## src/rtl/divider_if.sv

```systemverilog
// Operand/result bundle shared by the EX-stage divider and its requester.
interface divider_if;
  logic        ce;
  logic [2:0]  funct3;
  logic [31:0] a;
  logic [31:0] b;
  logic [31:0] result;
  logic        stall;

  modport master (output ce, funct3, a, b, input result, stall);
  modport slave  (input ce, funct3, a, b, output result, stall);
endinterface

```

## src/rtl/divider.sv

```systemverilog
// RV32M DIV/DIVU/REM/REMU, radix-2 restoring, one quotient bit per cycle; 35-cycle op.
// DIVIDER_EARLY_OUT_EN: b=0 and signed-overflow ops skip CALC (3-cycle op).
module divider (
  input  logic     clk,
  input  logic     reset,
  divider_if.slave dif
);
  typedef enum logic [1:0] {IDLE, CALC, FIX, DONE} state_t;

  state_t      state_q, state_d;
  logic [5:0]  cnt_q, cnt_d;
  logic [31:0] rem_q, rem_d;
  logic [31:0] quo_q, quo_d;
  logic [31:0] dvs_q, dvs_d;
  logic [31:0] spec_val_q, spec_val_d;
  logic [31:0] result_q, result_d;
  logic        neg_quo_q, neg_quo_d;
  logic        neg_rem_q, neg_rem_d;
  logic        sel_rem_q, sel_rem_d;
  logic        spec_q, spec_d;

  logic        start, is_signed, a_neg, b_neg, b_zero, ovf;
  logic [32:0] shifted, diff;

  assign start     = (state_q == IDLE) && dif.ce && dif.funct3[2];
  assign is_signed = ~dif.funct3[0];
  assign a_neg     = is_signed & dif.a[31];
  assign b_neg     = is_signed & dif.b[31];
  assign b_zero    = (dif.b == 32'd0);
  assign ovf       = is_signed && (dif.a == 32'h8000_0000) && (dif.b == 32'hFFFF_FFFF);

  // Partial remainder is always below the divisor, so 33 bits hold the shifted value.
  assign shifted = {rem_q, quo_q[31]};
  assign diff    = shifted - {1'b0, dvs_q};

  always_comb begin
    state_d    = state_q;
    cnt_d      = cnt_q;
    rem_d      = rem_q;
    quo_d      = quo_q;
    dvs_d      = dvs_q;
    spec_val_d = spec_val_q;
    result_d   = result_q;
    neg_quo_d  = neg_quo_q;
    neg_rem_d  = neg_rem_q;
    sel_rem_d  = sel_rem_q;
    spec_d     = spec_q;
    case (state_q)
      IDLE: begin
        if (start) begin
          quo_d      = a_neg ? (32'd0 - dif.a) : dif.a;
          dvs_d      = b_neg ? (32'd0 - dif.b) : dif.b;
          rem_d      = 32'd0;
          cnt_d      = 6'd0;
          neg_quo_d  = a_neg ^ b_neg;
          neg_rem_d  = a_neg;
          sel_rem_d  = dif.funct3[1];
          spec_d     = b_zero | ovf;
          spec_val_d = b_zero ? (dif.funct3[1] ? dif.a : 32'hFFFF_FFFF)
                              : (dif.funct3[1] ? 32'd0 : 32'h8000_0000);
`ifdef DIVIDER_EARLY_OUT_EN
          state_d    = (b_zero | ovf) ? FIX : CALC;
`else
          state_d    = CALC;
`endif
        end
      end
      CALC: begin
        quo_d = {quo_q[30:0], ~diff[32]};
        rem_d = diff[32] ? shifted[31:0] : diff[31:0];
        cnt_d = cnt_q + 6'd1;
        if (cnt_q == 6'd31) state_d = FIX;
      end
      FIX: begin
        if (spec_q)
          result_d = spec_val_q;
        else if (sel_rem_q)
          result_d = neg_rem_q ? (32'd0 - rem_q) : rem_q;
        else
          result_d = neg_quo_q ? (32'd0 - quo_q) : quo_q;
        state_d = DONE;
      end
      default: state_d = IDLE;
    endcase
  end

  always_ff @(posedge clk or posedge reset) begin
    if (reset) begin
      state_q    <= IDLE;
      cnt_q      <= 6'd0;
      rem_q      <= 32'd0;
      quo_q      <= 32'd0;
      dvs_q      <= 32'd0;
      spec_val_q <= 32'd0;
      result_q   <= 32'd0;
      neg_quo_q  <= 1'b0;
      neg_rem_q  <= 1'b0;
      sel_rem_q  <= 1'b0;
      spec_q     <= 1'b0;
    end else begin
      state_q    <= state_d;
      cnt_q      <= cnt_d;
      rem_q      <= rem_d;
      quo_q      <= quo_d;
      dvs_q      <= dvs_d;
      spec_val_q <= spec_val_d;
      result_q   <= result_d;
      neg_quo_q  <= neg_quo_d;
      neg_rem_q  <= neg_rem_d;
      sel_rem_q  <= sel_rem_d;
      spec_q     <= spec_d;
    end
  end

  assign dif.stall  = ~reset & (start | (state_q == CALC) | (state_q == FIX));
  assign dif.result = result_q;
endmodule

```

## src/flat_wrapper.sv

```systemverilog
// flat-port wrapper written by rule: the top's interface ports become plain ports
module divider_flat 
  (clk, reset, dif_ce, dif_funct3, dif_a, dif_b, dif_result, dif_stall);
  divider_if dif_i ();
  input  logic clk;
  input  logic reset;
  input wire logic [$bits(dif_i.ce)-1:0] dif_ce;
  input wire logic [$bits(dif_i.funct3)-1:0] dif_funct3;
  input wire logic [$bits(dif_i.a)-1:0] dif_a;
  input wire logic [$bits(dif_i.b)-1:0] dif_b;
  output wire logic [$bits(dif_i.result)-1:0] dif_result;
  output wire logic [$bits(dif_i.stall)-1:0] dif_stall;
  assign dif_i.ce = dif_ce;
  assign dif_i.funct3 = dif_funct3;
  assign dif_i.a = dif_a;
  assign dif_i.b = dif_b;
  assign dif_result = dif_i.result;
  assign dif_stall = dif_i.stall;
  divider u_core (.clk(clk), .reset(reset), .dif(dif_i));
endmodule
```

## config.mk

```make
export PLATFORM = asap7
export DESIGN_NAME = divider_flat
export DESIGN_NICKNAME = d
export VERILOG_FILES = /design/src/rtl/divider_if.sv /design/src/rtl/divider.sv /design/src/flat_wrapper.sv
export SDC_FILE = /design/constraint.sdc
export NUM_CORES = 1
export LEC_CHECK = 0
export BUFFER_PORTS_ARGS = -buffer_cell BUFx4_ASAP7_75t_R
export CAP_MARGIN = 20
export CELL_PAD_IN_SITES_DETAIL_PLACEMENT = 1
export CELL_PAD_IN_SITES_GLOBAL_PLACEMENT = 1
export CORE_UTILIZATION = 50
export CORNER = WC
export DETAILED_ROUTE_END_ITERATION = 7
export PLACE_DENSITY = 0.86
export SLEW_MARGIN = 0
export SYNTH_ARGS = -nofsm -noshare
export SYNTH_HDL_FRONTEND = slang
export SYNTH_SLANG_ARGS = --single-unit
```

## constraint.sdc

```tcl
# times in ps, capacitances in fF
create_clock -name clk -period 1260 [get_ports clk]
set_clock_uncertainty 20 [all_clocks]
set_input_delay 63 -clock clk [delete_from_list [all_inputs] [get_ports clk]]
set_output_delay 63 -clock clk [all_outputs]
set_load 5 [all_outputs]
```

Word-level counts from Yosys, hierarchy flattened
Index checks and enable logic that the tools add are counted.
{"block": "totals", "register_bits": 172, "latchBits": 0, "ramBits": 0, "romBits": 0, "inputBits": 70, "out_inout_bits": 33, "elab_cells": 63, "mem_count": 0}
{"block": "op_classes", "addsub": 6, "multipliers": 0, "div_mod_pow": 0, "order_cmp": 0, "n_eq_ne": 7, "shift": 0, "n_mux": 19, "bitwise_logic": 10, "n_reduce_logical": 10}
{"operator": "two-way mux 32 bit", "n": 12}
{"operator": "one-hot mux 32 bit (2 select lines)", "n": 2}
{"operator": "subtractor 1 x 32 -> 32 bit, first input constant", "n": 4}
{"operator": "== test 32 bit, second input constant", "n": 2}
{"operator": "subtractor 33 x 32 -> 33 bit", "n": 1}
{"operator": "zero test 32 bit", "n": 1}
{"operator": "one-hot mux 6 bit (2 select lines)", "n": 1}
{"operator": "adder 6 x 1 -> 6 bit, second input constant", "n": 1}
{"operator": "== test 6 x 5 -> 1 bit, second input constant", "n": 1}
{"operator": "two-way mux 6 bit", "n": 1}
{"operator": "one-hot mux 2 bit (3 select lines)", "n": 1}
{"operator": "AND reduction 2 bit", "n": 3}
{"operator": "logical AND 1 bit", "n": 4}
{"operator": "two-way mux 2 bit", "n": 2}
{"operator": "!= test 2 x 1 -> 1 bit, second input constant", "n": 2}
{"operator": "bitwise AND 1 bit", "n": 3}
{"operator": "inverter 1 bit", "n": 3}
{"operator": "bitwise OR 1 bit", "n": 3}
{"operator": "== test 2 x 1 -> 1 bit, second input constant", "n": 1}
{"operator": "== test 2 bit, second input constant", "n": 1}
{"operator": "zero test 2 bit", "n": 1}
{"operator": "nonzero test 2 bit", "n": 1}
{"operator": "bitwise XOR 1 bit", "n": 1}

Longest topological paths before layout
Gate-level depths: netlist (run 1).
{"block": "logic_depth", "ltp_word": 6, "ltp_mapped": 15, "depth_no_buf": 13}

Worst setup path after synthesis (run 1)
Ideal clock, no wire load.
{"block": "synth_path", "kind": "input port to output port", "from": "input port reset", "to": "output port dif_stall", "arrival_ps": 1058.4, "t_required_ps": 1177.0, "slack_ps": 118.6, "cell_stages": 2, "path_buffers": 0, "path_cell_list": "INVx1 > AND2x2"}
{"block": "synth_between", "elab_chain_len": 2}
{"element": "start: declaration", "line": "flat_wrapper.sv:6", "text": "input logic reset;"}
{"element": "inverter 1 bit", "line": "divider.sv:115", "text": "assign dif.stall = ~reset & (start | (state_q == CALC) | (state_q == FIX));"}
{"element": "bitwise AND 1 bit", "line": "divider.sv:115"}
{"element": "end: declaration", "line": "flat_wrapper.sv:12", "text": "output wire logic [$bits(dif_i.stall)-1:0] dif_stall;"}
No other way between the ends.

Worst setup path after layout (run 1)
{"block": "layout_path", "from": "register u_core.rem_q[0]", "to": "register u_core.rem_q[11]"}
{"block": "layout_between", "elab_chain_len": 3}
{"element": "start: declaration", "line": "divider.sv:12", "text": "logic [31:0] rem_q, rem_d;"}
{"element": "start signal: assignment", "line": "divider.sv:103", "text": "rem_q <= rem_d;"}
{"element": "subtractor 33 x 32 -> 33 bit", "line": "divider.sv:34", "text": "assign diff = shifted - {1'b0, dvs_q};"}
{"element": "two-way mux 32 bit", "line": "divider.sv:70", "text": "rem_d = diff[32] ? shifted[31:0] : diff[31:0];"}
{"element": "one-hot mux 32 bit (2 select lines)", "line": "divider.sv:48", "text": "case (state_q)"}
No other way between the ends.
A chain may end at the register's enable or synchronous reset.

==> results_dict.tcl, run 1 <==
set metrics [dict create \
    status "finished clean" \
    fp.dieArea_um2 488.4 \
    critPathMaxFanout 25 \
    startpoint_type "register" \
    hold_slack_ps 9.703 \
    worst_pin_slew_ps 281.9 \
    m2_usage_pct 29.15 \
    grtUsagem4_pct 1.994 \
    fin_nets 1866 \
    slew_violations 0 \
    ant_nets 0 \
    hpwl_um 3470 \
    maxCapViolations 0 \
    busiest_layer "M2" \
    power_density_nw_per_um2 4466 \
    netlist.area_leader.share_pct 32.28 \
    diodes 0 \
    cts_buffers 17 \
    synth_common_cells "208 x AO21x1, 172 x DFFASRHQNx1, 138 x INVx1" \
    wire_per_inst_um 2.508 \
    wirelength_um 4906 \
    total_leakage_power_nw 2392 \
    synth_most_common_cell "AO21x1" \
    grt_pass1_vias 14310 \
    die_h_um 22.10 \
    grt_max_degree 93 \
    synth-async-reset-ratio_pct 100.0 \
    syn_inst 1522 \
    synth_area_leaders "DFFASRHQNx1 32%, XNOR2x2 9.9%, AO21x1 9.0%" \
    row_count 74 \
    cts_resized 0 \
    drt_iter0_drc 427 \
    cts_tree "built" \
    critical_path_class "reg2reg" \
    syn_avg_cell_area_um2 0.1327 \
    io_buffer_count 102 \
    yosys_warnings 1 \
    worstRegToRegCells 13 \
    htree_levels 4 \
    rsz0062_at_grt "no" \
    cts_sinks 172 \
    setup_tns_ps 0 \
    setup_violations 0 \
    hold_depth 4 \
    gp_congestion 0.6062 \
    cts.path.max_buffers 2 \
    cp.arrival_ps 1036 \
    pin_count 103 \
    start_util_pct 50.47 \
    ys_ff_latch 172 \
    timing.fmax_ghz 1.068 \
    vdd_drop_max_v 0.001485 \
    drtPass1Iterations 6 \
    finalCriticalPeriod_ps 936.3 \
    clk_pin_slew_ps 26 \
    core_area_um2 400.3 \
    crit_path_end_kind "register" \
    yosysSeqAreaShare_pct 32.28 \
    drive_gt1_share_pct 38.99 \
    hold_violations 0 \
    slew_headroom_pct 11.90 \
    die_w_um 22.10 \
    ys_types 36 \
    grtUsagem3_pct 25.49 \
    cts_setup_buffers 0 \
    gr-total-overflow 0 \
    finalCritPeriodShare_pct 74.31 \
    grt_pass1_wl_um 7590 \
    yosysTopAreaCell "DFFASRHQNx1" \
    grt_usage_pct 12.16 \
    netlist_area_um2 202.0 \
    worstHoldPathType "in2reg" \
    required_ps 1359 \
    vias_per_cell 7.967 \
    dr_total_vias 15580 \
    area_delta_synth_final_pct 13.06 \
    drc 0 \
    clk_latency_ps 132 \
    root_buffer "BUFx4" \
    synthFlopType "DFFASRHQNx1" \
]
-- cells in the final DEF (no fill, tap or decap), types with 18 or more instances in the layout --
cell / instances
AO21x1: 208
DFFASRHQNx1: 172
TIEHIx1: 172
INVx1: 135
XNOR2x2: 125
BUFx4: 103
BUFx2: 98
AND2x2: 89
OA21x2: 80
NAND2x1: 77
OA211x2: 77
AND3x1: 56
OR3x1: 56
XOR2x2: 50
OAI22x1: 34
AO32x1: 29
NOR2x1: 25
OAI21x1: 24
AND4x1: 23
OR2x2: 20
AO221x1: 20
AOI211x1: 19
BUFx10: 18
-- worst max-delay path, stage by stage (launching register included) --
cell and delay [ps]:
DFFASRHQNx1 110, INVx1 53, FAx1 78, NOR2x1 39, MAJx2 51, OA211x2 59
AO21x1 42, AOI211x1 64, OR3x1 43, AO211x2 106, BUFx2 104, AND2x2 49
XNOR2x2 52, AO32x1 48
-- registers in the layout (all words and copies together), names as in the netlist, 2 cells and up --
register / flops
u_core.cnt_q: 6
u_core.dif.result: 32
u_core.dvs_q: 32
u_core.quo_q: 32
u_core.rem_q: 32
u_core.spec_val_q: 32
u_core.state_q: 2
-- report_power, final --
part	total, W	internal [W]	switching [W]
sequential	0.000253	0.000177	0.0000752
clock	0.000111	0.0000622	0.0000485
combinational	0.000656	0.000367	0.000288
-- final cells by class --
cell class              instances  area, um2
multi-input cells            1089      121.8
repair buffers                205      18.12
well taps                     148      4.316
clock buffers                  25      4.724
fillers                      2875      171.9
tie cells                     172      7.523
flip-flops and latches        172      65.20
inverters                     138      6.109
clock inverters                 7     0.6124
-- cell families (layout without fill, tap and decap cells) --
logic type / after synthesis / in the layout / share of synthesized area [%]
AO/OA/AOI/OAI: 517 / 517 / 28.03
buffers and inverters: 260 / 375 / 7.412
adder cells (fa/ha/maj): 16 / 16 / 1.075
XOR/XNOR: 175 / 175 / 13.89
other: 1 / 172 / 0.02165
AND/OR/NAND/NOR: 381 / 381 / 17.29
flip-flops: 172 / 172 / 32.28
-- path summary, 6_finish.rpt --
path,slack (ps),start,endpoint
hold / removal,10,dif_a[19],u_core.quo_q[19]
min in group asynchronous,30,reset,u_core.quo_q[3]
setup / recovery,324,u_core.rem_q[0],u_core.rem_q[11]
max in group asynchronous,980,reset,u_core.dif.result[27]
setup reg to reg,324,u_core.rem_q[0],u_core.rem_q[11]
hold reg to reg,63,u_core.dif.result[7],u_core.dif.result[7]
-- metal layers --
metal,wire length [um],vias to the layer above,part of all wire (%)
M2,1856,8827,38
M5,99,4,2.0
M6,2,0,0.041
M7,0,-,0
M1,-,5701,-
M4,460,100,9.4
M3,2485,952,51
-- per-stage QoR --
stage | instances | setup slack (ps) | utilization, % | area (um2) | power (W)
final | 1956 | 323.7 | 57.06 | 228.4 | 0.001020
after floorplan | 1693 | 118.6 | - | 209.5 | 0.0008453
after CTS | 1952 | 320.3 | 56.99 | 228.1 | 0.001016
after detailed placement | 1837 | 231.7 | 54.14 | 216.7 | 0.0009002
after global routing | 1956 | 289.8 | 57.06 | 228.4 | 0.001055
after global placement | 1837 | 241.9 | 54.14 | 216.7 | 0.0008885
-- timing repair --
action	CTS	global route
hold buffers	83	4
endpoints found under the setup margin	0	0
endpoints found under the hold margin	131	4
No activity file was read; power rests on OpenSTA's default activity.
==> run 2: changes to the inputs <==
clock period = 980 ps   (was 1260 ps; I/O delays follow)
==> run 2 against run 1 <==
  * Non-clock buffer count up 44
  * Largest cell class unchanged
  * First-iteration DRC count down 26%
  * Core utilization up 0.97 points
  * Sequential share of layout area down 0.48 points
==> results_dict.tcl, run 2 (same netlist as run 1, synthesis figures left out) <==
set metrics [dict create \
    status "finished clean" \
    grt_usage_pct 12.78 \
    cts_buffers 17 \
    vias_per_cell 7.911 \
    grt_max_degree 77 \
    hpwl_um 3607 \
    critical_path_class "reg2reg" \
    clk_pin_slew_ps 27 \
    slew_headroom_pct 18.61 \
    worst_pin_slew_ps 260.4 \
    die_w_um 22.10 \
    start_util_pct 50.47 \
    setup_violations 0 \
    wl_m3_um 2642 \
    stdcell_area_um2 232.3 \
    required_ps 1059 \
    gr-total-overflow 0 \
    wl_m4_um 535 \
    io_buffer_count 102 \
    cts_setup_buffers 0 \
    drive_gt1_share_pct 40.44 \
    fp.dieArea_um2 488.4 \
    grt_pass1_vias 14730 \
    crit_slowest_cell "AO211x2" \
    wl_m2_um 1886 \
    slowest_delay_ps 121 \
    hold_slack_ps 7.523 \
    cp_common_cell "OR3x1" \
    hold_violations 0 \
    core_area_um2 400.3 \
    dr_total_vias 15820 \
    row_count 74 \
    power_density_nw_per_um2 5689 \
    finalCriticalPeriod_ps 852.1 \
    gp_congestion 0.5919 \
    wire_per_inst_um 2.576 \
    path_cells "INVx1 > FAx1 > NOR2x1 > MAJx2 > OA211x2 > AO21x1 > AOI211x1 > OR3x1 > AO211x2 > BUFx3 > AND4x1 > OR3x1" \
    highest-signal-layer "M5" \
    area_delta_synth_final_pct 14.99 \
    slew_violations 0 \
    root_buffer "BUFx4" \
    cts_tree "built" \
    worstHoldPathType "in2reg" \
    setup_tns_ps 0 \
    wirelength_um 5152 \
    dpl-instance-area_um2 217.3 \
    clk_latency_ps 134 \
    cts.path.max_buffers 2 \
    layout_commonest_cell "AO21x1" \
    cts_sinks 172 \
    finalCritPeriodShare_pct 86.95 \
    diodes 0 \
    cp.arrival_ps 931 \
    ant_nets 0 \
    startpoint_type "register" \
    drtPass1Iterations 4 \
    total_leakage_power_nw 2441 \
    vdd_drop_max_v 0.001895 \
    postLayoutCoreUtil_pct 58.03 \
    grt_pass1_wl_um 7952 \
    die_h_um 22.10 \
    crit_path_end_kind "register" \
    maxCapViolations 0 \
    drt_iter0_drc 316 \
    timing.fmax_ghz 1.174 \
    critPathMaxFanout 34 \
    final_cell_mix "208 x AO21x1, 172 x DFFASRHQNx1, 172 x TIEHIx1" \
    htree_levels 4 \
    pin_count 103 \
    fin_nets 1910 \
    drc 0 \
    rsz0062_at_grt "no" \
]
-- run 2: cell types whose count changed in the layout (fill, tap and decap cells not counted) --
cell,previous run,this run
BUFx2,98,139
BUFx3,2,4
BUFx5,4,3
BUFx6f,0,1
BUFx8,5,2
CKINVDCx5p33,0,3
INVx3,3,0
INVx4,3,1
INVx5,1,4
INVx6,1,4
-- run 2: final cells by class --
type	count	area [um2]
timing repair buffer	249	21.39
inverter	138	6.138
tap	148	4.316
tie	172	7.523
clock buffer	21	4.126
fill	2889	168.0
multi-input combinational	1089	121.8
sequential	172	65.20
clock inverter	11	1.808
-- run 2: power breakdown --
group          internal, W  switching [W]  leakage, nW  total (W)
registers         0.000228      0.0000959          377   0.000324
clock network    0.0000745      0.0000691          105   0.000144
logic             0.000478       0.000374         1960   0.000854
-- run 2: critical path: cells and delay by family (launching register included) --
family	cells	cell delay [ps]
AOI/OAI and AO/OA	4	265
adders and majority gates	2	131
DFF	1	110
and+or+nand+nor	4	152
buffers and inverters	2	136
-- run 2: repair_timing --
action                                 4_1_cts  5_1_grt
endpoints found under the hold margin      129        4
gates resized for setup                      0        0
hold buffers                               120        4
-- run 2: path summary, 6_finish.rpt --
kind                                              end  slack (ps)  cells past startpoint                   from
worst min register to register  u_core.dif.result[18]          63                      1  u_core.dif.result[18]
min in group asynchronous            u_core.rem_q[17]          32                      5                  reset
max in group asynchronous            u_core.neg_rem_q         799                      5                  reset
worst min-delay path                 u_core.quo_q[23]           8                      4              dif_a[23]
worst max register to register       u_core.rem_q[25]         128                     12        u_core.rem_q[0]
worst max-delay path                 u_core.rem_q[25]         128                     12        u_core.rem_q[0]
-- run 2: metrics by stage --
| step | worst slack, ps | instances | power [W] |
|---|---|---|---|
| finish | 127.9 | 2000 | 0.001321 |
| global route | 99.77 | 2000 | 0.001366 |
| CTS | 127.9 | 1996 | 0.001316 |
| detailed placement | 85.23 | 1844 | 0.001160 |
| global placement | 101.1 | 1844 | 0.001146 |
| floorplan | 174.3 | 1693 | 0.001086 |
-- run 2: layer usage --
layer	vias to the layer above	GRT usage, %
M1	5788	-
M2	8946	30.08
M3	1007	27.15
M4	80	2.394
M5	0	2.388
M6	0	0
M7	-	0
==> run 3: changes to the inputs <==
BUFFER_PORTS_ARGS = not set   (was -buffer_cell BUFx4_ASAP7_75t_R)
DONT_BUFFER_PORTS = 1   (was not set)
PLACE_DENSITY = 0.83   (was 0.86)
==> run 3 against run 2 <==
  * Clock-buffer cell count decreased by 1
  * Highest routed layer is now M7
  * Largest cell class unchanged
  * Clock power decreased by 4%
  * Global-route usage is 0.25 points higher
  * Core utilization is 0.16 points lower
  * Final cell count increased by 2.1%
  * Combinational power up 3.3%
  * Maximum frequency down 2.3%
==> results_dict.tcl, run 3 (same netlist as run 1, synthesis figures left out) <==
set metrics [dict create \
    die_h_um 22.10 \
    nFillCells 2953 \
    drc 0 \
    grt_max_degree 73 \
    wire_per_inst_um 2.582 \
    worstHoldPathType "in2reg" \
    r2r_end "u_core.quo_q[0]" \
    rsz0062_at_grt "no" \
    htree_levels 4 \
    drtPass1Iterations 5 \
    cts_setup_buffers 0 \
    root_buffer "BUFx4" \
    finalCritPeriodShare_pct 89.02 \
    slew_headroom_pct 26.33 \
    finalCriticalPeriod_ps 872.4 \
    area_delta_synth_final_pct 14.67 \
    cp.arrival_ps 954 \
    cts_buffers 17 \
    reg2reg_slack_ps 108 \
    startpoint_type "register" \
    wl_m2_um 1954 \
    gp_congestion 0.5842 \
    slew_violations 0 \
    wl_m3_um 2656 \
    layout_commonest_cell "BUFx2" \
    crit_path_end_kind "register" \
    hpwl_um 3477 \
    start_util_pct 50.47 \
    hold_buffers 256 \
    wirelength_um 5272 \
    gr-total-overflow 0 \
    final_cell_mix "281 x BUFx2, 208 x AO21x1, 172 x DFFASRHQNx1, 172 x TIEHIx1, 135 x INVx1" \
    cts_tree "built" \
    wl_m4_um 558 \
    critPathLaunch "u_core.rem_q[0]" \
    io_buffer_count 0 \
    power_density_nw_per_um2 5797 \
    setup_tns_ps 0 \
    hold_violations 0 \
    cts.path.max_buffers 2 \
    timing.fmax_ghz 1.146 \
    row_count 74 \
    worstRegToRegCells 12 \
    pin_count 103 \
    vdd_drop_max_v 0.001975 \
    dr_total_vias 16230 \
    setup_violations 0 \
    fp.dieArea_um2 488.4 \
    grt_pass1_vias 15000 \
    vias_per_cell 7.948 \
    fin_nets 1953 \
    total_leakage_power_nw 2346 \
    critPathMaxFanout 38 \
    reg2reg_from "u_core.rem_q[0]" \
    worst_pin_slew_ps 235.8 \
    core_area_um2 400.3 \
    die_w_um 22.10 \
    grt_usage_pct 13.03 \
    drt_iter0_drc 392 \
    grt_pass1_wl_um 8090 \
    maxCapViolations 0 \
    clk_pin_slew_ps 27 \
    crit_end "u_core.quo_q[0]" \
    ant_nets 0 \
    postLayoutCoreUtil_pct 57.87 \
    cts_sinks 172 \
    critical_path_class "reg2reg" \
    drive_gt1_share_pct 41.76 \
    required_ps 1062 \
    diodes 0 \
    status "finished clean" \
    clk_latency_ps 133 \
]
run 3: cell types whose count changed in the layout (fill, tap and decap cells not counted):
cell and delta:
BUFx2 +142, INVx5 -2, BUFx8 -1, BUFx10 +1, CKINVDCx5p33 -3, BUFx4 -102
INVx4 +1, BUFx3 +2, INVx3 +4
run 3: metrics by stage:
| step | setup WS (ps) | total power, W | hold WS, ps | cell area (um2) | std cells |
|---|---|---|---|---|---|
| 6_report | 107.6 | 0.001343 | 5.451 | 231.6 | 2042 |
| 5_1_grt | 83.07 | 0.001389 | 0.9205 | 231.6 | 2042 |
| 4_1_cts | 115.4 | 0.001331 | 0.06316 | 230.6 | 2027 |
| 3_5_place_dp | 105.3 | 0.001139 | 43.06 | 206.8 | 1740 |
| 3_3_place_gp | 113.9 | 0.001127 | 42.56 | 206.8 | 1740 |
| 2_1_floorplan | 174.3 | 0.001086 | 40.96 | 209.5 | 1693 |
run 3: power by group:
group	switching [W]	internal, W
logic	0.000384	0.000496
clock network	0.0000669	0.0000714
registers	0.0000945	0.000228
total	0.000546	0.000795
run 3: layer usage:
metal	track usage (%)	part of all wire [%]	vias to the layer above
M7	0.1972	0.15	-
M6	0.03856	0.038	6
M5	2.430	1.7	5
M4	2.514	11	97
M3	27.22	50	1115
M2	31.03	37	9134
M1	-	-	5873
run 3: critical path, stage by stage, from the launching register on:
cell and delay, ps:
DFFASRHQNx1 110, INVx1 56, FAx1 80, NOR2x1 36
MAJx2 50, OA211x2 58, AO21x1 42, AOI211x1 45
OR3x1 38, AO211x2 134, AND2x2 88, AO221x1 43
BUFx2 28
run 3: area by class of cell:
cell class,instances,area (um2),area share (%)
multi-input cells,1089,121.8,52.57
flip-flops and latches,172,65.20,28.15
repair buffers,292,21.68,9.359
tie cells,172,7.523,3.248
inverters,138,6.138,2.650
well taps,148,4.316,1.863
clock buffers,20,3.980,1.718
clock inverters,11,1.021,0.4406
run 3: how the worst min path moves through the flow:
stage,end,cells after the start,slack [ps],startpoint
6_report,u_core.dvs_q[31],5,5,dif_b[31]
5_1_grt,u_core.spec_val_q[27],4,0.9,dif_a[27]
4_1_cts,u_core.spec_val_q[31],4,0.06,dif_a[31]
3_5_place_dp,u_core.neg_quo_q,2,43,dif_funct3[0]
3_3_place_gp,u_core.dvs_q[17],2,43,dif_b[17]
2_1_floorplan,u_core.neg_quo_q,2,41,dif_funct3[0]
